===== config.mk =====
export PLATFORM = asap7
export DESIGN_NAME = dmem_arbiter
export DESIGN_NICKNAME = d
export VERILOG_FILES = /design/src/rtl/dmem_arbiter.sv
export SDC_FILE = /design/constraint.sdc
export NUM_CORES = 1
export LEC_CHECK = 0
export BUFFER_PORTS_ARGS = -buffer_cell BUFx2_ASAP7_75t_R
export CORE_UTILIZATION = 46
export CORNER = TC
export DETAILED_ROUTE_END_ITERATION = 10
export PLACE_DENSITY = 0.8
export SLEW_MARGIN = 20
export SYNTH_ARGS = -nofsm -noshare
export SYNTH_HDL_FRONTEND = slang
export SYNTH_SLANG_ARGS = --single-unit

===== constraint.sdc =====
# times in ps, capacitances in fF
create_clock -name clk_i -period 200 [get_ports clk_i]
set_input_delay 20 -clock clk_i [delete_from_list [all_inputs] [get_ports clk_i]]
set_output_delay 20 -clock clk_i [all_outputs]
set_load 5 [all_outputs]

===== src/rtl/dmem_arbiter.sv =====
// Data-memory sequencer shared by the MEM-stage CPU port and a debug/loader port.
// Round-robin arbitration on simultaneous requests; counts the fixed read latency.
module dmem_arbiter #(
  parameter int unsigned ADDR_W  = 5,
  parameter int unsigned LATENCY = 1
) (
  input  logic              clk_i,
  input  logic              rst_i,
  input  logic              cpu_req_i,
  input  logic              cpu_we_i,
  input  logic [31:0]       cpu_addr_i,
  input  logic [31:0]       cpu_wdata_i,
  output logic [31:0]       cpu_rdata_o,
  output logic              cpu_done_o,
  output logic              cpu_stall_o,
  input  logic              dbg_valid_i,
  output logic              dbg_ready_o,
  input  logic              dbg_we_i,
  input  logic [31:0]       dbg_addr_i,
  input  logic [31:0]       dbg_wdata_i,
  output logic [31:0]       dbg_rdata_o,
  output logic              dbg_done_o,
  output logic              mem_en_o,
  output logic              mem_we_o,
  output logic [ADDR_W-1:0] mem_addr_o,
  output logic [31:0]       mem_wdata_o,
  input  logic [31:0]       mem_rdata_i
);

  localparam int unsigned       CNT_W    = 2;
  localparam logic [CNT_W-1:0]  CNT_LOAD = CNT_W'(LATENCY - 1);
  localparam logic              PORT_CPU = 1'b0;
  localparam logic              PORT_DBG = 1'b1;

  typedef enum logic [1:0] {IDLE, ISSUE, WAIT, RESP} state_t;

  state_t             state_q, state_d;
  logic               owner_q, owner_d;
  logic               rr_q, rr_d;
  logic [CNT_W-1:0]   cnt_q, cnt_d;
  logic               mem_en_d, mem_we_d;
  logic [ADDR_W-1:0]  mem_addr_d;
  logic [31:0]        mem_wdata_d;
  logic               cpu_done_d, dbg_done_d;
  logic [31:0]        cpu_rdata_d, dbg_rdata_d;
  logic               grant_cpu, grant_dbg;
  logic               unused_addr_bits;

  // Byte-offset and out-of-range address bits are irrelevant for word access.
  assign unused_addr_bits = ^{cpu_addr_i[31:ADDR_W+2], cpu_addr_i[1:0],
                              dbg_addr_i[31:ADDR_W+2], dbg_addr_i[1:0]};

  assign grant_cpu   = cpu_req_i & ((rr_q == PORT_CPU) | ~dbg_valid_i);
  assign grant_dbg   = dbg_valid_i & ~grant_cpu;
  assign dbg_ready_o = (state_q == IDLE) & ~grant_cpu;
  assign cpu_stall_o = cpu_req_i & ~cpu_done_o;

  // Next-state and registered-output logic
  always_comb begin
    state_d     = state_q;
    owner_d     = owner_q;
    rr_d        = rr_q;
    cnt_d       = cnt_q;
    mem_en_d    = 1'b0;
    mem_we_d    = 1'b0;
    mem_addr_d  = mem_addr_o;
    mem_wdata_d = mem_wdata_o;
    cpu_done_d  = 1'b0;
    dbg_done_d  = 1'b0;
    cpu_rdata_d = cpu_rdata_o;
    dbg_rdata_d = dbg_rdata_o;
    case (state_q)
      IDLE: begin
        if (grant_cpu | grant_dbg) begin
          owner_d     = grant_dbg ? PORT_DBG : PORT_CPU;
          rr_d        = grant_dbg ? PORT_CPU : PORT_DBG;
          mem_en_d    = 1'b1;
          mem_we_d    = grant_dbg ? dbg_we_i : cpu_we_i;
          mem_addr_d  = grant_dbg ? dbg_addr_i[ADDR_W+1:2] : cpu_addr_i[ADDR_W+1:2];
          mem_wdata_d = grant_dbg ? dbg_wdata_i : cpu_wdata_i;
          state_d     = ISSUE;
        end
      end
      ISSUE: begin
        if (mem_we_o) begin
          cpu_done_d = (owner_q == PORT_CPU);
          dbg_done_d = (owner_q == PORT_DBG);
          state_d    = RESP;
        end else begin
          cnt_d   = CNT_LOAD;
          state_d = WAIT;
        end
      end
      WAIT: begin
        if (cnt_q == '0) begin
          if (owner_q == PORT_CPU) cpu_rdata_d = mem_rdata_i;
          else                     dbg_rdata_d = mem_rdata_i;
          cpu_done_d = (owner_q == PORT_CPU);
          dbg_done_d = (owner_q == PORT_DBG);
          state_d    = RESP;
        end else begin
          cnt_d = cnt_q - CNT_W'(1);
        end
      end
      RESP:    state_d = IDLE;
      default: state_d = IDLE;
    endcase
  end

  always_ff @(posedge clk_i) begin
    if (rst_i) begin
      state_q     <= IDLE;
      owner_q     <= PORT_CPU;
      rr_q        <= PORT_CPU;
      cnt_q       <= '0;
      mem_en_o    <= 1'b0;
      mem_we_o    <= 1'b0;
      mem_addr_o  <= '0;
      mem_wdata_o <= '0;
      cpu_done_o  <= 1'b0;
      dbg_done_o  <= 1'b0;
      cpu_rdata_o <= '0;
      dbg_rdata_o <= '0;
    end else begin
      state_q     <= state_d;
      owner_q     <= owner_d;
      rr_q        <= rr_d;
      cnt_q       <= cnt_d;
      mem_en_o    <= mem_en_d;
      mem_we_o    <= mem_we_d;
      mem_addr_o  <= mem_addr_d;
      mem_wdata_o <= mem_wdata_d;
      cpu_done_o  <= cpu_done_d;
      dbg_done_o  <= dbg_done_d;
      cpu_rdata_o <= cpu_rdata_d;
      dbg_rdata_o <= dbg_rdata_d;
    end
  end

endmodule


==> impl_metrics.sql, run 1 <==
INSERT INTO impl_metrics (metric_group, metric, value, unit) VALUES
('synth', 'synth_fp_nets', '839', ''),
('power', 'switching_share', '36.1', '%'),
('layout', 'area_growth_syn_to_layout', '49.0', '%'),
('clock_tree', 'cts_tree', 'built', ''),
('critical_path', 'worst_path_largest_cell_delay', '63', 'ps'),
('critical_path', 'worst_ep_required_time', '251', 'ps'),
('sta', 'hold-worst-slack', '3.62', 'ps'),
('die', 'fp-row-count', '50', ''),
('clock_tree', 'clock-sinks', '111', ''),
('global_route', 'global_route.usage.total', '11.6', '%'),
('sta', 'rsz_0062_raised_after_global_routing', 'true', ''),
('clock_tree', 'clockRootBuffer', 'BUFx4', ''),
('placed_design', 'hpwlAfterDp', '1400', 'um'),
('layout', 'antenna-diode-count', '0', ''),
('clock_tree', 'clk-insertion-delay-late', '70', 'ps'),
('die', 'design.core.area', '184', 'sq um'),
('power', 'share_seq_of_total_power', '39.3', '%'),
('power', 'clock_power_share', '17.1', '%'),
('drt', 'post-route-drc-count', '0', ''),
('power', 'power.static_leakage', '124', 'nW'),
('critical_path', 'setup.worst_path.class', 'flip-flop to flip-flop', ''),
('global_route', 'grt_pass1_vias', '7554', ''),
('die', 'boundaryPins', '273', ''),
('synth', 'synth.yosys.warnings', '1', ''),
('critical_path', 'critical_path_s_most_frequent_cell', 'BUFx3', ''),
('drt', 'final_antenna_net_count', '0', ''),
('power', 'p_int', '1.30', 'mW'),
('power', 'cellPowerDensity', '15800', 'nW/um^2'),
('placed_design', 'dp.cells', '959', ''),
('die', 'effective_utilization_at_floorplan', '47.0', '%'),
('placed_design', 'pre_cts_ws', '-7.62', 'ps'),
('placed_design', 'placement.cell_area', '103', 'sq um'),
('layout', 'final_cells', '1234', ''),
('layout', 'final_layout_size_suffix_gt1_share', '58.6', '%'),
('critical_path', 'capturing_element_type_of_the_critical_path', 'flip-flop', ''),
('drt', 'num_vias', '8319', ''),
('clock_tree', 'path_clk_slew', '34', 'ps'),
('power', 'max-vdd-ir-drop', '5.48', 'mV'),
('global_route', 'pin_count_of_the_biggest_net_entering_global_routing', '66', ''),
('sta', 'final_max_slew_viol_count', '0', ''),
('synth', 'synth_seq_cells', '111', ''),
('synth', 'synth_cell_types', '24', ''),
('hold_path', 'hold_path_class', 'primary input to flip-flop', ''),
('die', 'die_outline_area', '247', 'sq um'),
('drt', 'wl_per_cell', '2.10', 'um'),
('drt', 'viasPerCell', '6.74', ''),
('critical_path', 'worst_path_cell_with_the_longest_stage_delay', 'DFFHQNx1', ''),
('clock_tree', 'clock_path_buffers', '2', ''),
('placed_design', 'place_congestion', '0.563', ''),
('synth', 'syn-mean-instance-area', '0.129', 'sq um'),
('clock_tree', 'htreeDepth', '3', ''),
('clock_tree', 'cts_buffers', '9', ''),
('sta', 'worst_clock_skew', '5.66', 'ps'),
('sta', 'timing_worst_slew_pin_value', '155', 'ps'),
('placed_design', 'io_buffers', '218', ''),
('power', 'p_comb_share', '43.6', '%'),
('layout', 'finish.net_count', '1295', ''),
('power', 'power.net_switching', '0.736', 'mW'),
('drt', 'first_iter_violations', '207', ''),
('sta', 'achievable-frequency', '4160', 'MHz'),
('sta', 'hold_violations', '0', ''),
('critical_path', 'cp_max_fo', '25', ''),
('layout', 'layout.cell_area.non_filler', '129', 'sq um'),
('die', 'die-width', '15.7', 'um'),
('status', 'violated_checks', 'negative setup slack', ''),
('drt', 'detailedRoute.firstPassIterationCount', '4', ''),
('global_route', 'grt.overflow.total', '0', ''),
('sta', 'final.setup.worst_slack', '-40.3', 'ps'),
('sta', 'timing.max_slew.rel_slack', '51.7', '%'),
('sta', 'setup_tns', '-2292', 'ps'),
('synth', 'synthesis.area', '86.7', 'sq um'),
('sta', 'finalCritPeriodShare', '120', '%'),
('synth', 'post_synth_inst_count', '673', ''),
('critical_path', 'crit_path_cell_trace', 'BUFx3, INVx2, BUFx3, OR4x1, BUFx10, AOI211x1', ''),
('drt', 'route.final.wire_length', '2600', 'um'),
('critical_path', 'worst-endpoint-arrival', '292', 'ps'),
('job', 'drv.max_cap_violation_count', '0', ''),
('critical_path', 'crit_path_start_kind', 'flip-flop', ''),
('synth', 'synth-seq-area-share', '37.3', '%'),
('die', 'die_extent_in_y', '15.7', 'um'),
('status', 'outcome', 'complete, but fails checks', ''),
('global_route', 'grt_first_pass_wirelength', '3720', 'um'),
('sta', 'setup_violations', '109', ''),
('sta', 'finalCriticalPeriod', '240', 'ps');
==> layout by cell type, fill, tap and decap left out <==
cell type	instances
AND2x2	3
AND2x4	2
AND3x1	7
AND3x4	1
AND4x1	1
AND5x1	32
AOI211x1	33
AOI221x1	32
BUFx10	2
BUFx12f	16
BUFx2	379
BUFx3	91
BUFx4	9
BUFx6f	25
CKINVDCx5p33	2
DFFHQNx1	110
DFFHQNx2	1
INVx1	141
INVx2	2
INVx3	4
INVx5	1
INVx6	1
NAND2x1	39
NAND2x2	1
NOR2x1	33
NOR2x2	1
OA211x2	5
OA21x2	115
OA31x2	1
OAI21x1	38
OR3x1	2
OR4x1	2
OR4x2	1
XOR2x2	1
==> stage by stage <==
| step | util (%) | power [mW] |
|---|---|---|
| after detailed placement | 56.0 | 1.50 |
| after global routing | 70.1 | 2.09 |
| after floorplan | - | 1.37 |
| after CTS | 66.8 | 1.97 |
| after global placement | 56.0 | 1.50 |
| final | 70.1 | 2.04 |
==> worst max-delay path, delay by kind of cell, from the launching register on <==
kind,cells,cell delay [ps]
DFF,1,63
AOI/OAI and AO/OA,1,20
and+or+nand+nor,1,45
buffers and inverters,4,87
==> per-layer routing <==
layer | GRT usage [%] | wire [um] | vias to the layer above
M1 | - | - | 3163
M5 | 4.13 | 132 | 0
M2 | 24.4 | 836 | 4294
M6 | 0 | 0 | 0
M4 | 5.16 | 370 | 127
M7 | 0 | 0 | -
M3 | 23.0 | 1260 | 735
==> power by group through the flow <==
stage               clock, mW  combinational [mW]  sequential (mW)
finish                  0.349               0.889            0.800
CTS                     0.347               0.818            0.802
floorplan                   0               0.545            0.826
global placement            0               0.672            0.830
detailed placement          0               0.675            0.830
global route            0.369               0.918            0.803
==> final timing paths <==
path	from	end	slack (ps)	depth (start not counted)
setup / recovery	state_q[0]	cpu_rdata_o[25]	-40	6
hold / removal	dbg_wdata_i[18]	mem_wdata_o[18]	4	5
setup reg to reg	state_q[0]	cpu_rdata_o[25]	-40	6
hold reg to reg	cpu_rdata_o[6]	cpu_rdata_o[6]	59	1
==> logic make-up after synthesis <==
| logic type | share of synthesized area (%) |
|---|---|
| AOI/OAI and AO/OA | 33.8 |
| buffers and inverters | 14.9 |
| and+or+nand+nor | 13.9 |
| xor gates and xnor gates | 0.185 |
| DFF | 37.3 |
==> synthesized netlist by cell type <==
library cell	count	area, sq um
AND5x1	32	3.73
AND2x2	3	0.262
XOR2x2	1	0.160
DFFHQNx1	111	32.4
NOR2x1	34	2.97
AOI221x1	32	6.53
OAI21x1	38	4.43
NAND2x1	40	3.50
BUFx2	38	2.77
OA211x2	5	0.583
INVx2	2	0.117
BUFx6f	5	0.729
INVx1	142	6.21
AND4x1	1	0.102
AND2x4	2	0.292
AND3x1	8	0.700
OA31x2	1	0.219
AOI211x1	33	5.77
OR4x1	3	0.306
BUFx3	15	1.31
BUFx12f	4	1.05
OA21x2	115	11.7
OR3x1	2	0.175
BUFx4f	6	0.700
==> repair_timing <==
| action | 4_1_cts | 5_1_grt |
|---|---|---|
| pin swaps | 30 | 31 |
| resized for setup | 62 | 38 |
| hold buffers | 179 | 3 |
| endpoints found under the setup margin | 106 | 167 |
| cloned | 13 | 3 |
| hold endpoints to repair | 70 | 3 |
| setup buffers | 10 | 55 |
==> state kept, by name, indices dropped and copies added (netlist names) <==
signal       count
mem_addr_o       5
dbg_done_o       1
cnt_q            2
rr_q             1
dbg_rdata_o     32
state_q          2
cpu_done_o       1
mem_we_o         1
owner_q          1
mem_wdata_o     32
cpu_rdata_o     32
mem_en_o         1
==> layout make-up <==
class | count | area [sq um]
clock buffers | 9 | 0.919
clock inverters | 7 | 1.08
fillers | 710 | 55.2
inverters | 144 | 6.36
multi-input cells | 350 | 41.7
flip-flops and latches | 111 | 32.4
well taps | 100 | 2.92
repair buffers | 513 | 43.8
Note: power is estimated with default switching activity, not from simulation.
==> run 2, diff against run 1 <==
--- a/config.mk
+++ b/config.mk
@@ -10,4 +10,5 @@
 export CORNER = TC
 export DETAILED_ROUTE_END_ITERATION = 10
+export GPL_ROUTABILITY_DRIVEN = 0
 export PLACE_DENSITY = 0.8
 export SLEW_MARGIN = 20
==> constraint.sdc (replaced) <==
# times in ps, capacitances in fF
create_clock -name clk_i -period 200 [get_ports clk_i]
set_input_delay 10 -clock clk_i [delete_from_list [all_inputs] [get_ports clk_i]]
set_output_delay 10 -clock clk_i [all_outputs]
set_load 5 [all_outputs]
==> run 2 against run 1 <==
The run still ends with negative setup slack unresolved. Total power rose by 4.8%. Count of clock-buffer cells in the layout is 1 higher. Global-route usage is 0.18 points lower. Register-to-register slack gained 12 ps. Highest routed layer unchanged. Clock power is 21% higher. Sequential cell count is the same. Routed wire length up 4.3%.
==> impl_metrics.sql, run 2 (synthesized netlist as in run 1, its figures left out) <==
INSERT INTO impl_metrics (metric_group, metric, value, unit) VALUES
('critical_path', 'capturing_element_type_of_the_critical_path', 'flip-flop', ''),
('critical_path', 'cp_max_fo', '16', ''),
('drt', 'first_iter_violations', '192', ''),
('layout', 'finish.net_count', '1319', ''),
('sta', 'timing_worst_slew_pin_value', '136', 'ps'),
('drt', 'm3_length', '1360', 'um'),
('die', 'die_extent_in_y', '15.7', 'um'),
('drt', 'viasPerCell', '6.81', ''),
('critical_path', 'rrSetupSlack', '-29', 'ps'),
('clock_tree', 'cts_tree', 'built', ''),
('placed_design', 'io_buffers', '218', ''),
('drt', 'final_antenna_net_count', '0', ''),
('power', 'power.net_switching', '0.768', 'mW'),
('layout', 'final_layout_size_suffix_gt1_share', '59.2', '%'),
('die', 'design.core.area', '184', 'sq um'),
('critical_path', 'worst-endpoint-arrival', '282', 'ps'),
('drt', 'm4_wirelength', '374', 'um'),
('sta', 'final.setup.worst_slack', '-28.6', 'ps'),
('critical_path', 'crit-reg2reg-launch', 'state_q[0]', ''),
('sta', 'achievable-frequency', '4370', 'MHz'),
('clock_tree', 'clockRootBuffer', 'BUFx4', ''),
('clock_tree', 'clk-insertion-delay-late', '69', 'ps'),
('layout', 'multi_input_comb_area', '41.7', 'sq um'),
('power', 'p_comb_share', '42.6', '%'),
('drt', 'wl_per_cell', '2.15', 'um'),
('layout', 'mostFrequentLayoutCell', 'BUFx2', ''),
('power', 'switching_share', '36.0', '%'),
('critical_path', 'depth_of_the_worst_register_to_register_path', '6', ''),
('die', 'fp-row-count', '50', ''),
('sta', 'setup_violations', '103', ''),
('drt', 'route.final.wire_length', '2710', 'um'),
('power', 'max-vdd-ir-drop', '6.16', 'mV'),
('status', 'outcome', 'complete, but fails checks', ''),
('drt', 'wirelength_m2', '848', 'um'),
('layout', 'most-common-layout-cells', 'BUFx2 (465), INVx1 (142), OA21x2 (115), DFFHQNx1 (110), NAND2x1 (39)', ''),
('critical_path', 'setup.worst_path.class', 'flip-flop to flip-flop', ''),
('drt', 'detailedRoute.firstPassIterationCount', '4', ''),
('power', 'cellPowerDensity', '16300', 'nW/um^2'),
('sta', 'worst_clock_skew', '6.12', 'ps'),
('critical_path', 'regToRegEndpoint', 'dbg_rdata_o[28]', ''),
('layout', 'antenna-diode-count', '0', ''),
('drt', 'post-route-drc-count', '0', ''),
('die', 'die-width', '15.7', 'um'),
('layout', 'fillCellCount', '677', ''),
('layout', 'biggestRegsByFlops', 'cpu_rdata_o: 32 flops, dbg_rdata_o: 32 flops, mem_wdata_o: 32 flops', ''),
('critical_path', 'crit_path_start_kind', 'flip-flop', ''),
('placed_design', 'placement.cell_area', '103', 'sq um'),
('job', 'drv.max_cap_violation_count', '0', ''),
('power', 'power.static_leakage', '120', 'nW'),
('global_route', 'grt_first_pass_wirelength', '3670', 'um'),
('power', 'share_seq_of_total_power', '37.6', '%'),
('clock_tree', 'cts_buffers', '9', ''),
('global_route', 'pin_count_of_the_biggest_net_entering_global_routing', '66', ''),
('clock_tree', 'clock_path_buffers', '2', ''),
('drt', 'num_vias', '8563', ''),
('sta', 'rsz_0062_raised_after_global_routing', 'true', ''),
('power', 'clock_power_share', '19.8', '%'),
('sta', 'hold-worst-slack', '2.98', 'ps'),
('power', 'p_int', '1.37', 'mW'),
('clock_tree', 'clock-sinks', '111', ''),
('layout', 'layout.cell_area.non_filler', '131', 'sq um'),
('die', 'boundaryPins', '273', ''),
('critical_path', 'crit_path_start', 'state_q[0]', ''),
('hold_path', 'hold_path_class', 'primary input to flip-flop', ''),
('clock_tree', 'path_clk_slew', '39', 'ps'),
('critical_path', 'worst_path_cell_with_the_longest_stage_delay', 'DFFHQNx1', ''),
('sta', 'final_max_slew_viol_count', '0', ''),
('clock_tree', 'htreeDepth', '3', ''),
('global_route', 'grt_pass1_vias', '7657', ''),
('die', 'effective_utilization_at_floorplan', '47.0', '%'),
('layout', 'area_growth_syn_to_layout', '51.0', '%'),
('critical_path', 'worst_path_largest_cell_delay', '58', 'ps'),
('sta', 'timing.max_slew.rel_slack', '57.6', '%'),
('layout', 'total_area_of_sequential_cells', '32.4', 'sq um'),
('sta', 'finalCriticalPeriod', '229', 'ps'),
('critical_path', 'critPathCapture', 'dbg_rdata_o[28]', ''),
('global_route', 'grt.overflow.total', '0', ''),
('sta', 'hold_violations', '0', ''),
('power', 'p_total', '2.14', 'mW'),
('global_route', 'global_route.usage.total', '11.4', '%'),
('placed_design', 'hpwlAfterDp', '1400', 'um'),
('status', 'violated_checks', 'negative setup slack', ''),
('sta', 'finalCritPeriodShare', '114', '%'),
('critical_path', 'crit_path_cell_trace', 'BUFx3, BUFx6f, INVx4, OR4x1, BUFx10, AOI221x1', ''),
('die', 'die_outline_area', '247', 'sq um'),
('critical_path', 'worst_ep_required_time', '253', 'ps');
## run 2: changes by cell type in the layout (fill, tap and decap cells not counted), moves of 2 or more
cell and delta:
CKINVDCx6p67 +2, BUFx2 +86, BUFx3 -63, BUFx12f -2, BUFx6f +2, INVx3 -4
## run 2: stage by stage
step           setup TNS [ps]  std cells  utilization (%)  worst slack (ps)
2_1_floorplan           -1195        673                -             -20.3
3_3_place_gp            -63.0        962             56.1             -2.72
3_5_place_dp             -119        962             56.1             -6.72
4_1_cts                 -1358       1185             66.6             -24.3
5_1_grt                 -2690       1258             71.0             -34.1
6_report                -2101       1258             71.0             -28.6
## run 2: critical path: cells and delay by family, from the launching register on
kind	cells	cell delay, ps
AOI/OAI and AO/OA	1	21
buffers and inverters	4	81
DFF	1	58
and+or+nand+nor	1	46
## run 2: cell type report
| cell class | count | area share (%) |
|---|---|---|
| repair buffers | 537 | 34.1 |
| multi-input cells | 350 | 31.8 |
| flip-flops and latches | 111 | 24.7 |
| inverters | 144 | 4.85 |
| well taps | 100 | 2.23 |
| clock inverters | 6 | 1.22 |
| clock buffers | 10 | 1.04 |
## run 2: how the worst min path moves through the flow
stage | depth (start not counted) | start | slack [ps] | to
2_1_floorplan | 2 | mem_rdata_i[31] | 22 | dbg_rdata_o[31]
3_5_place_dp | 3 | mem_rdata_i[13] | 44 | dbg_rdata_o[13]
6_report | 5 | cpu_wdata_i[20] | 3 | mem_wdata_o[20]
4_1_cts | 4 | dbg_wdata_i[2] | -26 | mem_wdata_o[2]
5_1_grt | 5 | cpu_wdata_i[28] | -0.3 | mem_wdata_o[28]
3_3_place_gp | 3 | mem_rdata_i[8] | 43 | dbg_rdata_o[8]
## run 2: power groups by stage
| stage | Clock (mW) | Combinational [mW] | Sequential, mW |
|---|---|---|---|
| after floorplan | 0 | 0.545 | 0.826 |
| after global placement | 0 | 0.672 | 0.830 |
| after detailed placement | 0 | 0.674 | 0.830 |
| after CTS | 0.424 | 0.782 | 0.801 |
| after global routing | 0.443 | 0.935 | 0.806 |
| final | 0.422 | 0.910 | 0.803 |
## run 2: layer usage
layer  GRT usage [%]  share of wire, %
M7                 0                 0
M6                 0                 0
M5              3.58               4.7
M4              5.68                14
M3              23.2                50
M2              23.2                31
## run 2: repair_timing
action                                  in CTS  in global routing
setup buffers                                4                 12
gates cloned                                 4                 12
endpoints found under the setup margin      90                107
hold buffers                               199                 50
endpoints found under the hold margin      102                 32
pin swaps                                   33                  7
gates resized for setup                     26                 51
==> run 3, diff against run 2 <==
- ABC_AREA: not set -> 1
- CORE_UTILIZATION: 46 -> 24
- PLACE_DENSITY: 0.8 -> 0.49
==> run 3 against run 2 <==
The flow still finishes with violations (negative setup slack). Combinational power down 18%. Sequential cell count unchanged. Core utilization down 32 points. Cell count up 17%.
==> impl_metrics.sql, run 3 <==
INSERT INTO impl_metrics (metric_group, metric, value, unit) VALUES
('clock_tree', 'clockRootBuffer', 'BUFx4', ''),
('critical_path', 'worst-endpoint-arrival', '234', 'ps'),
('critical_path', 'depth_of_the_worst_register_to_register_path', '8', ''),
('die', 'design.core.area', '383', 'sq um'),
('clock_tree', 'clock_path_buffers', '2', ''),
('synth', 'post-synth-top-area-cell', 'DFFHQNx1', ''),
('synth', 'synth_top_cells_by_count', 'INVx1 (191), NAND2x1 (113), DFFHQNx1 (111)', ''),
('clock_tree', 'clock-sinks', '111', ''),
('power', 'power.static_leakage', '147', 'nW'),
('sta', 'rsz_0062_raised_after_global_routing', 'true', ''),
('critical_path', 'capturing_element_type_of_the_critical_path', 'primary output', ''),
('placed_design', 'pre_cts_ws', '-25.1', 'ps'),
('global_route', 'grt_pass1_vias', '8210', ''),
('placed_design', 'hpwlAfterDp', '1820', 'um'),
('synth', 'dominantRegCellSynth', 'DFFHQNx1', ''),
('critical_path', 'cp_max_fo', '2', ''),
('sta', 'achievable-frequency', '4090', 'MHz'),
('sta', 'final.setup.worst_slack', '-44.4', 'ps'),
('critical_path', 'worst_path_cell_with_the_longest_stage_delay', 'DFFHQNx2', ''),
('die', 'effective_utilization_at_floorplan', '24.4', '%'),
('clock_tree', 'htreeDepth', '3', ''),
('global_route', 'grt_first_pass_wirelength', '4200', 'um'),
('die', 'die-width', '21.7', 'um'),
('synth', 'yosys.cell_count.top_type', 'INVx1', ''),
('critical_path', 'critical_path_depth', '5', ''),
('die', 'die_extent_in_y', '21.7', 'um'),
('drt', 'final_antenna_net_count', '0', ''),
('die', 'boundaryPins', '273', ''),
('synth', 'post_synth_inst_count', '780', ''),
('synth', 'yosysTopAreaCellShare', '34.6', '%'),
('synth', 'synth.yosys.warnings', '1', ''),
('critical_path', 'rrSetupSlack', '-32', 'ps'),
('job', 'drv.max_cap_violation_count', '0', ''),
('power', 'power.net_switching', '0.690', 'mW'),
('sta', 'timing.max_slew.rel_slack', '56.6', '%'),
('status', 'violated_checks', 'negative setup slack', ''),
('die', 'fp-row-count', '72', ''),
('layout', 'finish.net_count', '1483', ''),
('power', 'p_int', '1.16', 'mW'),
('critical_path', 'worst_path_largest_cell_delay', '68', 'ps'),
('synth', 'syn-mean-instance-area', '0.120', 'sq um'),
('layout', 'fillCellCount', '1876', ''),
('clock_tree', 'path_clk_slew', '34', 'ps'),
('sta', 'final_max_slew_viol_count', '0', ''),
('layout', 'area_growth_syn_to_layout', '60.3', '%'),
('global_route', 'pin_count_of_the_biggest_net_entering_global_routing', '38', ''),
('clock_tree', 'clk-insertion-delay-late', '72', 'ps'),
('sta', 'finalCritPeriodShare', '122', '%'),
('placed_design', 'io_buffers', '218', ''),
('synth', 'synth-seq-area-share', '34.6', '%'),
('critical_path', 'largest_delay_contributor_family_on_the_critical_path', 'flip-flops', ''),
('drt', 'num_vias', '8408', ''),
('layout', 'antenna-diode-count', '0', ''),
('layout', 'final_layout_size_suffix_gt1_share', '53.9', '%'),
('critical_path', 'critPathCapture', 'dbg_ready_o', ''),
('synth', 'proportion_of_synthesized_flip_flops_having_asynchronous_set_or_reset', '0', '%'),
('power', 'p_total', '1.85', 'mW'),
('synth', 'synth.top_cells.by_area', 'DFFHQNx1 (35%), AOI21x1 (13%), OAI21x1 (13%)', ''),
('power', 'max-vdd-ir-drop', '3.83', 'mV'),
('sta', 'hold_violations', '0', ''),
('drt', 'first_iter_violations', '60', ''),
('power', 'clock_power_share', '20.3', '%'),
('critical_path', 'critical_path_s_most_frequent_cell', 'BUFx6f', ''),
('hold_path', 'hold_path_class', 'primary input to flip-flop', ''),
('critical_path', 'worstPathBufferInverterCount', '3', ''),
('sta', 'finalCriticalPeriod', '244', 'ps'),
('clock_tree', 'cts_tree', 'built', ''),
('sta', 'setup_violations', '111', ''),
('drt', 'wl_per_cell', '1.87', 'um'),
('critical_path', 'regToRegEndpoint', 'dbg_rdata_o[21]', ''),
('layout', 'biggestRegsByFlops', 'cpu_rdata_o: 32 flops, dbg_rdata_o: 32 flops, mem_wdata_o: 32 flops', ''),
('layout', 'mostFrequentLayoutCell', 'BUFx2', ''),
('power', 'switching_share', '37.3', '%'),
('power', 'cellPowerDensity', '12300', 'nW/um^2'),
('critical_path', 'crit_path_cell_trace', 'BUFx6f, INVx3, AO21x1, AND3x1, BUFx6f', ''),
('drt', 'viasPerCell', '5.74', ''),
('drt', 'route.final.wire_length', '2740', 'um'),
('sta', 'worst_clock_skew', '5.10', 'ps'),
('synth', 'synthesis.area', '93.6', 'sq um'),
('drt', 'post-route-drc-count', '0', ''),
('die', 'die_outline_area', '473', 'sq um'),
('critical_path', 'crit_path_start', 'rr_q', ''),
('sta', 'timing_worst_slew_pin_value', '139', 'ps'),
('synth', 'synth_cell_types', '21', ''),
('synth', 'synth_seq_cells', '111', ''),
('global_route', 'global_route.usage.total', '7.05', '%'),
('critical_path', 'worst_ep_required_time', '190', 'ps'),
('layout', 'most-common-layout-cells', 'BUFx2 (447), INVx1 (178), DFFHQNx1 (109), AOI21x1 (104), OAI21x1 (102)', ''),
('global_route', 'grt.overflow.total', '0', ''),
('power', 'p_comb_share', '40.6', '%'),
('clock_tree', 'cts_buffers', '9', ''),
('drt', 'detailedRoute.firstPassIterationCount', '4', ''),
('critical_path', 'setup.worst_path.class', 'flip-flop to primary output', ''),
('critical_path', 'crit-reg2reg-launch', 'state_q[1]', ''),
('power', 'share_seq_of_total_power', '39.1', '%'),
('critical_path', 'crit_path_start_kind', 'flip-flop', ''),
('status', 'outcome', 'complete, but fails checks', ''),
('synth', 'synth_fp_nets', '946', '');
run 3: changes by cell type after synthesis, moves of 7 or more:
cell | previous run | this run
INVx1 | 142 | 191
BUFx3 | 15 | 7
BUFx6f | 5 | 12
AOI21x1 | 0 | 104
NAND2x1 | 40 | 113
AOI221x1 | 32 | 0
OAI21x1 | 38 | 102
NOR2x1 | 34 | 42
OA21x2 | 115 | 3
AND5x1 | 32 | 0
run 3: worst min-delay path by stage:
| stage | startpoint | end | depth (start not counted) |
|---|---|---|---|
| global placement | mem_rdata_i[15] | dbg_rdata_o[15] | 3 |
| finish | dbg_wdata_i[28] | mem_wdata_o[28] | 7 |
| CTS | cpu_wdata_i[22] | mem_wdata_o[22] | 5 |
| floorplan | mem_rdata_i[10] | dbg_rdata_o[10] | 2 |
| detailed placement | mem_rdata_i[15] | dbg_rdata_o[15] | 3 |
| global route | dbg_addr_i[6] | mem_addr_o[4] | 7 |
run 3: what timing repair did:
action | in CTS | in global routing
gates cloned | 16 | 0
setup buffers | 17 | 6
resized for setup | 130 | 83
setup endpoints to repair | 110 | 157
pin swaps | 21 | 25
hold buffers | 239 | 38
hold endpoints to repair | 110 | 27
run 3: final cells by class:
cell class	count	area, sq um	share of cell area, %
well taps	144	4.20	2.80
multi-input cells	418	51.2	34.1
repair buffers	584	51.6	34.4
clock buffers	10	0.991	0.661
inverters	193	8.75	5.83
clock inverters	6	0.962	0.641
flip-flops and latches	111	32.4	21.6
run 3: worst register-to-register path, stage by stage (launching register included):
cell and delay (ps):
DFFHQNx1 63, BUFx6f 26, NOR2x2 14, NAND2x2 21, NOR2x2 22, BUFx6f 26, BUFx12f 24, NAND2x2 13
AOI21x1 11
run 3: cells by family after synthesis:
kind of cell	synth area share (%)
AOI/OAI and AO/OA	33.3
and+or+nand+nor	16.3
DFF	34.6
buffers and inverters	15.9
run 3: stage by stage:
step	cell area (sq um)	TNS, ps	utilization, %	hold WS (ps)	cells
after floorplan	95.8	-2021	-	14.4	780
after global placement	115	-1820	30.1	37.2	1138
after detailed placement	115	-1750	30.1	37.7	1138
after CTS	145	-2897	37.8	-30.8	1426
after global routing	150	-3828	39.2	0.0541	1466
final	150	-2764	39.2	6.26	1466
run 3: metal layers:
layer	vias to the layer above	track usage, %	routed length, um
M3	381	13.5	1290
M5	0	3.17	165
M2	4408	16.0	1130
M6	0	0	0
M7	-	0	0
M1	3458	-	-
M4	161	1.87	156
run 3: power by group through the flow:
stage / clock network [mW] / registers [mW] / logic (mW)
finish: 0.376 / 0.723 / 0.750
global route: 0.411 / 0.724 / 0.784
CTS: 0.392 / 0.722 / 0.726
detailed placement: 0 / 0.754 / 0.533
global placement: 0 / 0.754 / 0.532
floorplan: 0 / 0.751 / 0.405
